`src/rtl/hazard_ctrl.sv`:
```
// hazard_ctrl: EX forwarding, load-use bubbles, branch flush and M-extension stall sequencing; define HAZARD_PERF_EN for perf counters
module hazard_ctrl #(
  parameter int MUL_LAT = 1,
  parameter int DIV_LAT = 32,
  parameter int CNT_W   = 6
) (
  input  logic       clk,
  input  logic       rst,
  input  logic [4:0] rs1_IFID,
  input  logic [4:0] rs2_IFID,
  input  logic [4:0] rs1_IDEX,
  input  logic [4:0] rs2_IDEX,
  input  logic [4:0] rd_IDEX,
  input  logic       memRead_IDEX,
  input  logic [4:0] rd_EXMEM,
  input  logic       RegWrite_EXMEM,
  input  logic [4:0] rd_MEMWB,
  input  logic       RegWrite_MEMWB,
  input  logic       PCSrc,
  input  logic       mdu_valid_IDEX,
  input  logic       mdu_div_IDEX,
  output logic [1:0] ForwardA,
  output logic [1:0] ForwardB,
  output logic       PCWrite,
  output logic       IFID_write,
  output logic       IDEX_write,
  output logic       IDEX_bubble,
  output logic       EXMEM_bubble,
  output logic       IFID_flush,
  output logic       mdu_start,
  output logic       mdu_done
`ifdef HAZARD_PERF_EN
  ,
  output logic [31:0] perf_stall_cnt,
  output logic [31:0] perf_flush_cnt,
  output logic [31:0] perf_lu_cnt
`endif
);
  typedef enum logic {IDLE, BUSY} state_t;
  state_t state;
  logic [CNT_W-1:0] cnt;
  logic lat_gt1, idle_op, mdu_stall, lu, lu_stall;
  logic [CNT_W-1:0] lat_m2;

  function automatic logic [1:0] fwd(input logic [4:0] rs);
    return (RegWrite_EXMEM && rd_EXMEM != 5'd0 && rd_EXMEM == rs) ? 2'b10 :
           (RegWrite_MEMWB && rd_MEMWB != 5'd0 && rd_MEMWB == rs) ? 2'b01 : 2'b00;
  endfunction

  always_comb begin
    lat_gt1   = mdu_div_IDEX ? (DIV_LAT > 1) : (MUL_LAT > 1);
    lat_m2    = mdu_div_IDEX ? CNT_W'(DIV_LAT - 2) : CNT_W'(MUL_LAT - 2);
    idle_op   = state == IDLE && mdu_valid_IDEX;
    mdu_stall = (idle_op && lat_gt1) || (state == BUSY && cnt != '0);
    lu        = memRead_IDEX && rd_IDEX != 5'd0 && (rd_IDEX == rs1_IFID || rd_IDEX == rs2_IFID);
    lu_stall  = lu && !PCSrc && !mdu_stall;
    ForwardA     = rst ? 2'b00 : fwd(rs1_IDEX);
    ForwardB     = rst ? 2'b00 : fwd(rs2_IDEX);
    PCWrite      = rst || !(mdu_stall || lu_stall);
    IFID_write   = PCWrite;
    IDEX_write   = rst || !mdu_stall;
    IDEX_bubble  = !rst && (PCSrc || lu_stall);
    EXMEM_bubble = !rst && mdu_stall;
    IFID_flush   = !rst && PCSrc;
    mdu_start    = !rst && idle_op && lat_gt1;
    mdu_done     = !rst && ((idle_op && !lat_gt1) || (state == BUSY && cnt == '0));
  end

  always_ff @(posedge clk) begin
    if (rst) begin
      state <= IDLE;
      cnt   <= '0;
    end else if (state == IDLE) begin
      if (idle_op && lat_gt1) begin
        state <= BUSY;
        cnt   <= lat_m2;
      end
    end else if (cnt == '0) begin
      state <= IDLE;
    end else begin
      cnt <= cnt - 1'b1;
    end
  end

`ifdef HAZARD_PERF_EN
  always_ff @(posedge clk) begin
    if (rst) begin
      perf_stall_cnt <= '0;
      perf_flush_cnt <= '0;
      perf_lu_cnt    <= '0;
    end else begin
      perf_stall_cnt <= perf_stall_cnt + 32'(!PCWrite);
      perf_flush_cnt <= perf_flush_cnt + 32'(IFID_flush);
      perf_lu_cnt    <= perf_lu_cnt + 32'(lu_stall);
    end
  end
`endif
endmodule

```
`config.mk`:
```
export PLATFORM = ihp-sg13g2
export DESIGN_NAME = hazard_ctrl
export DESIGN_NICKNAME = d
export VERILOG_FILES = /design/src/rtl/hazard_ctrl.sv
export SDC_FILE = /design/constraint.sdc
export NUM_CORES = 1
export LEC_CHECK = 0
export BUFFER_PORTS_ARGS = -buffer_cell sg13g2_buf_2
export CAP_MARGIN = 25
export CORE_AREA = 20 20 83 86
export DETAILED_ROUTE_END_ITERATION = 6
export DIE_AREA = 0 0 103 106
export HOLD_SLACK_MARGIN = 0.12
export PLACE_DENSITY = 0.79
export SETUP_SLACK_MARGIN = 0.15
export SLEW_MARGIN = 20
export SYNTH_ARGS = -nofsm -noshare
export SYNTH_HDL_FRONTEND = slang
export SYNTH_SLANG_ARGS = --single-unit
```
`constraint.sdc`:
```
create_clock -name clk -period 1.2 [get_ports clk]
set_clock_uncertainty 0.1 [all_clocks]
set_input_delay 0.24 -clock clk [delete_from_list [all_inputs] [get_ports clk]]
set_output_delay 0.24 -clock clk [all_outputs]
set_load 0.01 [all_outputs]
```
# --- Word level (Yosys, flattened, before mapping) ---
# Cells that the tools add are included.
word_totals:
  reg_bits: 7
  latch_bits: 0
  mem_bits_rw: 0
  mem_bits_ro: 0
  input_bits: 43
  out_inout_bits: 12
  memories: 0
op_classes:
  addsub: 1
  n_mul: 0
  div_mod_pow: 0
  n_lt_le_gt_ge: 0
  n_eq_ne: 7
  shift: 0
  mux: 14
  bitwise: 1
  reduce_logical: 40
op_table:
  columns: ["operator", "count"]
  rows:
  - ["== test 5 bit", 6]
  - ["2-to-1 mux 6 bit", 4]
  - ["logical AND 1 bit", 21]
  - ["nonzero test 5 bit", 3]
  - ["2-to-1 mux 2 bit", 4]
  - ["logical OR 1 bit", 7]
  - ["logical NOT 6 bit", 1]
  - ["2-to-1 mux 1 bit", 6]
  - ["nonzero test 6 bit", 1]
  - ["subtractor 6 x 1 -> 6 bit, second input constant", 1]
  - ["logical NOT 1 bit", 5]
  - ["inequality test 2 bit, second input constant", 1]
  - ["AND reduction 2 bit", 1]
  - ["nonzero test 2 bit", 1]
  - ["inverter 1 bit", 1]

# --- Longest topological paths before layout ---
# Gate-level depths: netlist (run 1).
logic_depth:
  ltp_word: 9
  mapped_depth: 6
  ltp_nobuf: 5

# --- Worst setup path after synthesis (run 1) ---
# Ideal clock, no wire load.
synth_path:
  path_kind: "input port to output port"
  startpoint: "input port rd_IDEX[3]"
  endpoint: "output port PCWrite"
  arrival_time_ns: 0.931
  setup_slack_ns: -0.071
  cell_stages: 6
  cell_sequence: "xor2_1 > nor3_1 > nand3_1 > a221oi_1 > a21oi_1 > buf_1"
synth_between:
  elab_chain_cells: 8
synth_rtl:
  columns: ["element", "line_no", "source"]
  rows:
  - ["from (decl)", "13", "input logic [4:0] rd_IDEX,"]
  - ["== test 5 bit or nonzero test 5 bit (tied branches)", "55", "lu = memRead_IDEX && rd_IDEX != 5'd0 && (rd_IDEX == rs1_IFID || rd_IDEX == rs2_IFID);"]
  - ["logical OR 1 bit or logical AND 1 bit (tied branches)", "55", null]
  - ["logical AND 1 bit (*)", "55", null]
  - ["logical AND 1 bit (*) (2 in a row)", "56", "lu_stall = lu && !PCSrc && !mdu_stall;"]
  - ["logical OR 1 bit (*)", "59", "PCWrite = rst || !(mdu_stall || lu_stall);"]
  - ["logical NOT 1 bit (*)", "59", null]
  - ["logical OR 1 bit (*)", "59", null]
  - ["to (decl)", "24", "output logic PCWrite,"]
# Every way passes the cells marked *; elsewhere a longest branch is shown, timed or not.

# --- Final worst setup path (run 1) ---
layout_path:
  startpoint: "input port rs1_IFID[3]"
  endpoint: "output port IDEX_bubble"
layout_between:
  elab_chain_cells: 7
layout_rtl:
  columns: ["element", "line_no", "source"]
  rows:
  - ["from (decl)", "9", "input logic [4:0] rs1_IFID,"]
  - ["== test 5 bit", "55", null]
  - ["logical OR 1 bit", "55", null]
  - ["logical AND 1 bit", "55", null]
  - ["logical AND 1 bit (2 in a row)", "56", null]
  - ["logical OR 1 bit", "62", "IDEX_bubble = !rst && (PCSrc || lu_stall);"]
  - ["logical AND 1 bit", "62", null]
  - ["to (decl)", "27", "output logic IDEX_bubble,"]
# No other way between the ends.

==> metrics.txt, run 1 <==
first-pass GRT wire length about 8 mm; total power draw between 0.8 and 0.9 mW; initial cell density of the core 0.368; post-synthesis xor/xnor area fraction 0.313; post-synthesis mux area share 0; Compound-Gate Fraction of Synth Area 0.112; failing checks setup timing; DR iter-0 viols 74; vias in the first global route between 1000 and 1500; clock transition at the registers of the reported paths ~40 ps; final net count 261; RR Endpoint cnt[4]; worst reg2reg path startpoint cnt[3]; largest family of logic cells by synthesized area XOR/XNOR gates; CTS Root Buffer Type buf_2; post-route ant nets 0; CTS max path bufs 2; Syn. warnings 1; Hold Path End cnt[5]; unrepaired setup endpoints after global routing true; MaxCap Viol Count 0; hold path depth 2; Core Area 0.00377 sq mm; Port Buffers 54; Slew Limit Headroom 0.922; final setup vio count 12; GPL Wtd Cong approximately 0.61; Final min period about 1400 ps; sequential area share after synthesis 0.247; Worst Path Arrival ~1100 ps; share of cells above drive strength 1 0.470; Simple-Gate Fraction of Synth Area 0.292; Total Routing Usage GR 0.0682; Register-to-Register Path Depth 11; Via-to-Cell Ratio around 5.4; leak pwr about 90 nW; PwrDens roughly 300 mW/mm^2; critical path's slowest cell a221oi_1; Hold Crit Start cnt[5]; Final period util 1.19; distinct cell type count after synthesis 23; commonest cells after routing, fill and taps aside buf_2 (54), buf_1 (41), xor2_1 (20), buf_8 (11), xnor2_1 (10); top cells by area, synth dfrbpq_1 (25%), xor2_1 (21%), xnor2_1 (10%); Worst Hold Class flip-flop to flip-flop; most common cell after layout, fill and taps aside buf_2; Max H-tree Level 1; Synth Instances 103; DRC violation count after routing 0; Area growth, synth to finish 100%; Sink Count 7; hpwl dp ~4.1 mm; total CTS buffers 3; Worst Setup End Kind primary output; # Taps 0; max-fanout violation count 0; #FFs+latches synth 7; Ant. Diodes 0; syn_area_per_cell 13.5 sq um; crit path kind primary input to primary output; CP peak stage delay 220 ps; TritonCTS clock tree built; clock latency on the worst-skew pair around 160 ps; worst slew pin tran roughly 200 ps; max-slew violations 0; Row Count 16; Post-Route WL approximately 5.7 mm; DR vias 1161; largest fanout on the critical path 2; endpoints failing hold 0; GR Overflow Total 0; first-pass iteration count of the detailed router 4; Max IR drop VDD ~2.6 mV; Die ar. about 0.011 sq mm; die width between 100 and 150 um; # placed instances 190; synthesized area between 0.001 and 0.0015 sq mm; maximum clock frequency about 700 MHz; CP startpoint kind primary input; Post-Layout Cell Count about 220; largest net degree at the start of global routing 9; CP Cell Sequence buf_16 -> xor2_1 -> nor3_2 -> nand3_1 -> a221oi_1 -> a21o_1 -> buf_2; chip height between 100 and 150 um; final worst slack -232 ps; I/O Pins 55; wire per inst between 20 and 30 um; cell accounting for the most synthesized area dfrbpq_1; top-area cell type share of the netlist area 0.247; status complete, but fails checks; R2R setup slack -80 ps; Req. time, crit path roughly 860 ps; initial antenna violation count 0
## sequential cells by signal, summed over array words and instances (netlist names)
signal  count
cnt         6
state       1
## worst max-delay path: cells and delay by family
family,cells,cell delay [ps]
AOI/OAI and AO/OA,2,380
and+or+nand+nor,2,220
buffers and inverters,2,140
xor gates and xnor gates,1,110
## per-stage QoR
stage,hold slack [ps],worst slack (ps),setup TNS [ps],utilization,area [sq um]
final,230,-232,-1410,0.738,2790
after global routing,256,-282,-2100,0.738,2790
after CTS,221,-236,-1200,0.677,2550
after detailed placement,191,-316,-1500,0.577,2180
after global placement,179,-200,-1060,0.577,2180
after floorplan,167,-58.0,-72.9,-,1490
## cells in the mapped netlist
| master | number |
|---|---|
| a22oi_1 | 1 |
| xor2_1 | 20 |
| a21oi_1 | 10 |
| nand2_1 | 2 |
| nor4_1 | 6 |
| buf_1 | 2 |
| nand3b_1 | 2 |
| a21o_1 | 1 |
| o21ai_1 | 3 |
| nor2_1 | 8 |
| a221oi_1 | 1 |
| inv_1 | 5 |
| or2_1 | 1 |
| xnor2_1 | 10 |
| nand2b_1 | 3 |
| nor3_1 | 5 |
| nor2b_1 | 4 |
| or3_1 | 1 |
| nand3_1 | 4 |
| or4_1 | 4 |
| dfrbpq_1 | 7 |
| and2_1 | 2 |
| tiehi | 1 |
## timing repair
action	CTS	global route
setup buffers	15	8
resized for setup	29	25
pin swaps	18	18
hold buffers	0	0
endpoints found under the setup margin	13	17
## logic make-up after synthesis
| logic type | Yosys count |
|---|---|
| AO/OA/AOI/OAI | 16 |
| other | 1 |
| buffers and inverters | 7 |
| XOR/XNOR | 30 |
| AND/OR/NAND/NOR | 42 |
| flip-flops | 7 |
## worst max path at each step
stage	startpoint	endpoint	slack (ps)	cells after the start
2_1_floorplan	rd_IDEX[3]	PCWrite	-60	6
3_3_place_gp	rd_IDEX[1]	IDEX_bubble	-200	7
3_5_place_dp	rd_IDEX[2]	IDEX_bubble	-320	7
4_1_cts	rs1_IFID[3]	IDEX_bubble	-240	7
5_1_grt	rs1_IFID[3]	IDEX_bubble	-280	7
6_report	rs1_IFID[3]	IDEX_bubble	-230	7
## routing by layer
metal / track usage / wire, um / up-vias
Metal1: - / - / 583
Metal2: 0.198 / 3460 / 517
Metal3: 0.0882 / 1950 / 59
Metal4: 0.00414 / 305 / 2
Metal5: 0 / 6 / -
## where the power goes
group,internal (mW),switching (mW)
sequential,0.340,0.00972
combinational,0.209,0.158
clock,0.0519,0.0597
total,0.600,0.228
## area by class of cell
cell class	instances	area [sq um]
clock buffer	3	27.2
clock inverter	1	5.44
fill	178	989
inverter	5	29.0
multi-input combinational	88	1160
sequential	7	352
tie	7	50.8
timing repair buffer	106	1160
Power figures use the tool's default switching activity.
==> run 2: changes to the inputs <==
==> constraint.sdc (replaced) <==
create_clock -name clk -period 1.2 [get_ports clk]
set_clock_uncertainty 0.1 [all_clocks]
set_input_delay 0.06 -clock clk [delete_from_list [all_inputs] [get_ports clk]]
set_output_delay 0.06 -clock clk [all_outputs]
set_load 0.01 [all_outputs]
==> metrics.txt, run 2 (same netlist as run 1, synthesis figures left out) <==
status finished, final reports clean; DR vias slightly below 1000; Worst Path Arrival roughly 940 ps; Top reg by flops cnt; WP buf/inv 2; vias in the first global route between 900 and 1000; cell internal pwr 0.530 mW; fin area approximately 0.0022 sq mm; Worst Setup End Kind primary output; Register-to-Register Path Depth 5; MaxCap Viol Count 0; DR iter-0 viols 64; CP startpoint kind flip-flop; Sw Share 0.259; # placed instances approximately 160; Core Area 0.00377 sq mm; GR Overflow Total 0; I/O Pins 55; Sequential Power Share 0.490; CP top delay family simple AND/OR/NAND/NOR gates; hold path depth 5; Sink Count 7; GPL Wtd Cong 0.618; Setup WS pre-CTS around 76 ps; Post-Layout Cell Count ~190; max-fanout violation count 0; Total Routing Usage GR 0.0563; unrepaired setup endpoints after global routing true; clock transition at the registers of the reported paths ~50 ps; Row Count 16; most frequent cell on the critical path buf_2; CP peak stage delay roughly 200 ps; TritonCTS clock tree built; combinational power share 0.361; Port Buffers between 50 and 60; dpl cell area around 0.0019 sq mm; area of the multi-input gates around 0.0011 sq mm; initial antenna violation count 0; fillers 227; PwrDens between 300 and 400 mW/mm^2; Core Util, Final 0.593; routed length on Metal4 ~100 um; Area growth, synth to finish 61.0%; Setup TNS Final 0 ps; max-slew violations 0; Die ar. ~0.011 sq mm; Final period util 0.914; Max IR drop VDD approximately 2.4 mV; crit path kind flip-flop to primary output; CP Cell Sequence nor3_2 -> nand2_2 -> a21oi_2 -> buf_2 -> a21o_1 -> buf_2; final setup vio count 0; Metal3 wire len about 1.7 mm; largest fanout on the critical path 3; clock group share of total power 0.149; Slew Limit Headroom 0.903; Ant. Diodes 0; critical path's slowest cell dfrbpq_2; wire per inst 24.2 um; CTS max path bufs 2; top flop regs cnt (6), state (1); maximum clock frequency 911 MHz; final net count approximately 230; worst slew pin tran ~240 ps; leak pwr between 100 and 150 nW; Post-Route WL roughly 4.5 mm; CTS Root Buffer Type buf_2; DRC violation count after routing 0; Req. time, crit path between 1000 and 1500 ps; max FFs per register 6; most common cell after layout, fill and taps aside buf_2; chip height 106 um; hpwl dp 3.57 mm; Metal2 Wirelength 2.64 mm; # Taps 0; final worst slack approximately 100 ps; endpoints failing hold 0; worst hold slack ~130 ps; largest net degree at the start of global routing 9; total CTS buffers 3; Final min period around 1100 ps; register area ~350 sq um; first-pass GRT wire length around 6.6 mm; Worst path depth 6; first-pass iteration count of the detailed router 4; Max H-tree Level 1; commonest cells after routing, fill and taps aside buf_2 (58), xor2_1 (20), buf_1 (15), xnor2_1 (10), a21oi_1 (8); die width a little over 100 um; Sw Pwr approximately 0.19 mW; Via-to-Cell Ratio around 5.2; share of cells above drive strength 1 0.432; clock latency on the worst-skew pair 150 ps; total power draw between 0.7 and 0.8 mW; post-route ant nets 0; initial cell density of the core 0.368; Worst Hold Class primary input to flip-flop
==> run 2: changes by cell type in the layout (fill, tap and decap cells not counted), sizes merged <==
cell | before | now
buf | 109 | 75
dlygate4sd2 | 0 | 1
dlygate4sd3 | 0 | 1
==> run 2: repair_timing <==
item	CTS	global route
endpoints found under the hold margin	3	0
cloned	0	0
resized for setup	11	14
hold buffers	2	0
pin swaps	5	15
setup buffers	7	10
setup endpoints to repair	8	10
==> run 2: area by class of cell <==
type                       count  area share
multi-input combinational     88       0.485
timing repair buffer          74       0.307
sequential                     7       0.158
tie                            7      0.0227
inverter                       5      0.0130
clock buffer                   3      0.0122
clock inverter                 1     0.00243
==> run 2: worst register-to-register path: stages, from the launching register on <==
cell	delay [ps]
dfrbpq_2	230
nand2b_1	110
nor2_2	110
nand2b_1	110
or3_1	150
a21oi_1	80
==> run 2: power by group through the flow <==
stage	registers, mW	logic (mW)	clock network (mW)
2_1_floorplan	0.347	0.105	0
3_3_place_gp	0.349	0.194	0
3_5_place_dp	0.350	0.199	0
4_1_cts	0.349	0.227	0.107
5_1_grt	0.351	0.283	0.119
6_report	0.351	0.259	0.107
==> run 2: final timing paths <==
path | startpoint | slack [ps] | end
min reg2reg | cnt[5] | 210 | cnt[5]
max reg2reg | state | 180 | cnt[3]
max | cnt[4] | 100 | IDEX_bubble
min | mdu_div_IDEX | 130 | cnt[4]
==> run 2: per-layer routing <==
metal | track usage | vias to the layer above | share of wire
Metal5 | 0 | - | 0
Metal4 | 0 | 0 | 0.022
Metal3 | 0.0803 | 15 | 0.39
Metal2 | 0.156 | 432 | 0.59
Metal1 | - | 515 | -
==> run 3: changes to the inputs <==
--- a/config.mk
+++ b/config.mk
@@ -8,9 +8,9 @@
 export BUFFER_PORTS_ARGS = -buffer_cell sg13g2_buf_2
 export CAP_MARGIN = 25
-export CORE_AREA = 20 20 83 86
+export CORE_MARGIN = 20
+export CORE_UTILIZATION = 25
 export DETAILED_ROUTE_END_ITERATION = 6
-export DIE_AREA = 0 0 103 106
 export HOLD_SLACK_MARGIN = 0.12
-export PLACE_DENSITY = 0.79
+export PLACE_DENSITY = 0.61
 export SETUP_SLACK_MARGIN = 0.15
 export SLEW_MARGIN = 20
==> constraint.sdc (replaced) <==
create_clock -name clk -period 1.2 [get_ports clk]
set_clock_uncertainty 0.1 [all_clocks]
set_input_delay 0.12 -clock clk [delete_from_list [all_inputs] [get_ports clk]]
set_output_delay 0.12 -clock clk [all_outputs]
set_load 0.01 [all_outputs]
==> metrics.txt, run 3 (same netlist as run 1, synthesis figures left out) <==
Die ar. 0.0131 sq mm; clock transition at the registers of the reported paths 40 ps; Metal2 Wirelength 2.77 mm; initial cell density of the core 0.260; # Taps 0; Max H-tree Level 1; hpwl dp 3.78 mm; Top reg by flops cnt; first-pass iteration count of the detailed router 4; Post-Route WL ~4.9 mm; die width roughly 110 um; Slew Limit Headroom 0.937; unrepaired setup endpoints after global routing true; wire per inst between 20 and 30 um; Ant. Diodes 0; max-fanout violation count 0; CP peak stage delay roughly 170 ps; DRC violation count after routing 0; hold buffers post-CTS 0; Req. time, crit path 980 ps; worst reg2reg path startpoint cnt[3]; Via-to-Cell Ratio about 5.3; chip height ~110 um; RR Endpoint cnt[1]; max FFs per register 6; commonest cells after routing, fill and taps aside buf_2 (44), buf_1 (26), xor2_1 (20), xnor2_1 (10); Area growth, synth to finish 91.8%; DR vias approximately 1000; Worst Setup End Kind primary output; Worst Hold Class primary input to flip-flop; endpoints failing hold 0; clock latency on the worst-skew pair 160 ps; critical path's slowest cell a221oi_1; CP Cell Sequence buf_16 -> xor2_1 -> nor3_2 -> nand3_1 -> a221oi_1 -> buf_2 -> a21o_1 -> buf_2; first-pass GRT wire length roughly 6.8 mm; TritonCTS clock tree built; Sink Count 7; largest fanout on the critical path 3; GR Overflow Total 0; Register-to-Register Path Depth 8; most common cell after layout, fill and taps aside buf_2; Port Buffers 54; Metal3 wire len between 2 and 2.5 mm; final setup vio count 0; maximum clock frequency 845 MHz; WP buf/inv 3; Worst Path Arrival 960 ps; max-slew violations 0; Final min period ~1200 ps; vias in the first global route ~1000; Core Area approximately 0.0053 sq mm; Row Count 19; hold path depth 3; final worst slack 17.1 ps; DR iter-0 viols 31; Hold Crit Start rst; CP top delay family compound AO/OA/AOI/OAI gates; status finished, final reports clean; R2R setup slack 120 ps; final net count around 240; Hold Path End cnt[1]; Setup TNS Final 0 ps; MaxCap Viol Count 0; total CTS buffers 3; Core Util, Final 0.499; GPL Wtd Cong 0.597; CTS Root Buffer Type buf_4; CP startpoint kind primary input; share of cells above drive strength 1 0.441; Final period util 0.986; leak pwr 187 nW; most frequent cell on the critical path buf_2; PwrDens approximately 310 mW/mm^2; routed length on Metal4 ~70 um; crit path kind primary input to primary output; I/O Pins 55; Total Routing Usage GR 0.0488; largest net degree at the start of global routing 9; crit path from rd_IDEX[1]; post-route ant nets 0; top flop regs cnt (6), state (1); Max IR drop VDD 2.12 mV; fillers between 300 and 400; initial antenna violation count 0; CTS max path bufs 2; worst slew pin tran between 150 and 200 ps; Setup WS pre-CTS -26.2 ps
## run 3: cell types whose count changed in the layout (fill, tap and decap cells not counted), moves of 3 or more
cell | before | now
buf_16 | 0 | 7
buf_2 | 58 | 44
buf_1 | 15 | 26
buf_8 | 2 | 7
buf_4 | 0 | 3
## run 3: layout make-up
class | instances | area, sq um | share of cell area
Tie cell | 7 | 50.8 | 0.0191
Timing Repair Buffer | 84 | 1070 | 0.402
Clock inverter | 1 | 5.44 | 0.00204
Clock buffer | 3 | 43.5 | 0.0163
Inverter | 5 | 29.0 | 0.0109
Multi-Input combinational cell | 88 | 1110 | 0.417
Sequential cell | 7 | 356 | 0.133
## run 3: worst reg2reg max path, delay by kind of cell (launching register included)
family / cells / stage delay, ps
DFF: 1 / 190
AOI/OAI and AO/OA: 2 / 120
buffers and inverters: 3 / 230
and+or+nand+nor: 3 / 330
## run 3: through the flow
stage	hold slack, ps	power [mW]	instances	area, sq um
6_report	137	0.832	195	2670
5_1_grt	152	0.875	195	2670
4_1_cts	139	0.776	177	2370
3_5_place_dp	187	0.559	167	1960
2_1_floorplan	134	0.454	109	1440
3_3_place_gp	185	0.553	167	1960
## run 3: timing repair
| item | in CTS | in global routing |
|---|---|---|
| hold endpoints to repair | 0 | 0 |
| setup buffers | 6 | 18 |
| pin swaps | 20 | 20 |
| endpoints found under the setup margin | 11 | 14 |
| resized for setup | 33 | 14 |
## run 3: power by group
part | total (mW) | switching [mW] | internal (mW)
Combinational | 0.326 | 0.132 | 0.194
Sequential | 0.353 | 0.0108 | 0.342
Clock | 0.153 | 0.0591 | 0.0938
Total | 0.832 | 0.202 | 0.630
## run 3: worst max-delay path by stage
stage / to / slack [ps] / cells after the start
3_5_place_dp: IDEX_bubble / -30 / 7
5_1_grt: IDEX_bubble / -30 / 8
2_1_floorplan: PCWrite / 160 / 6
6_report: IDEX_bubble / 20 / 8
4_1_cts: IDEX_bubble / 2 / 7
3_3_place_gp: IDEX_bubble / -7 / 7
## run 3: layer usage
layer   vias up  track usage  share of wire
Metal1      541            -              -
Metal2      469        0.127           0.56
Metal3       19       0.0744           0.42
Metal4        0            0          0.014
Metal5        -            0              0
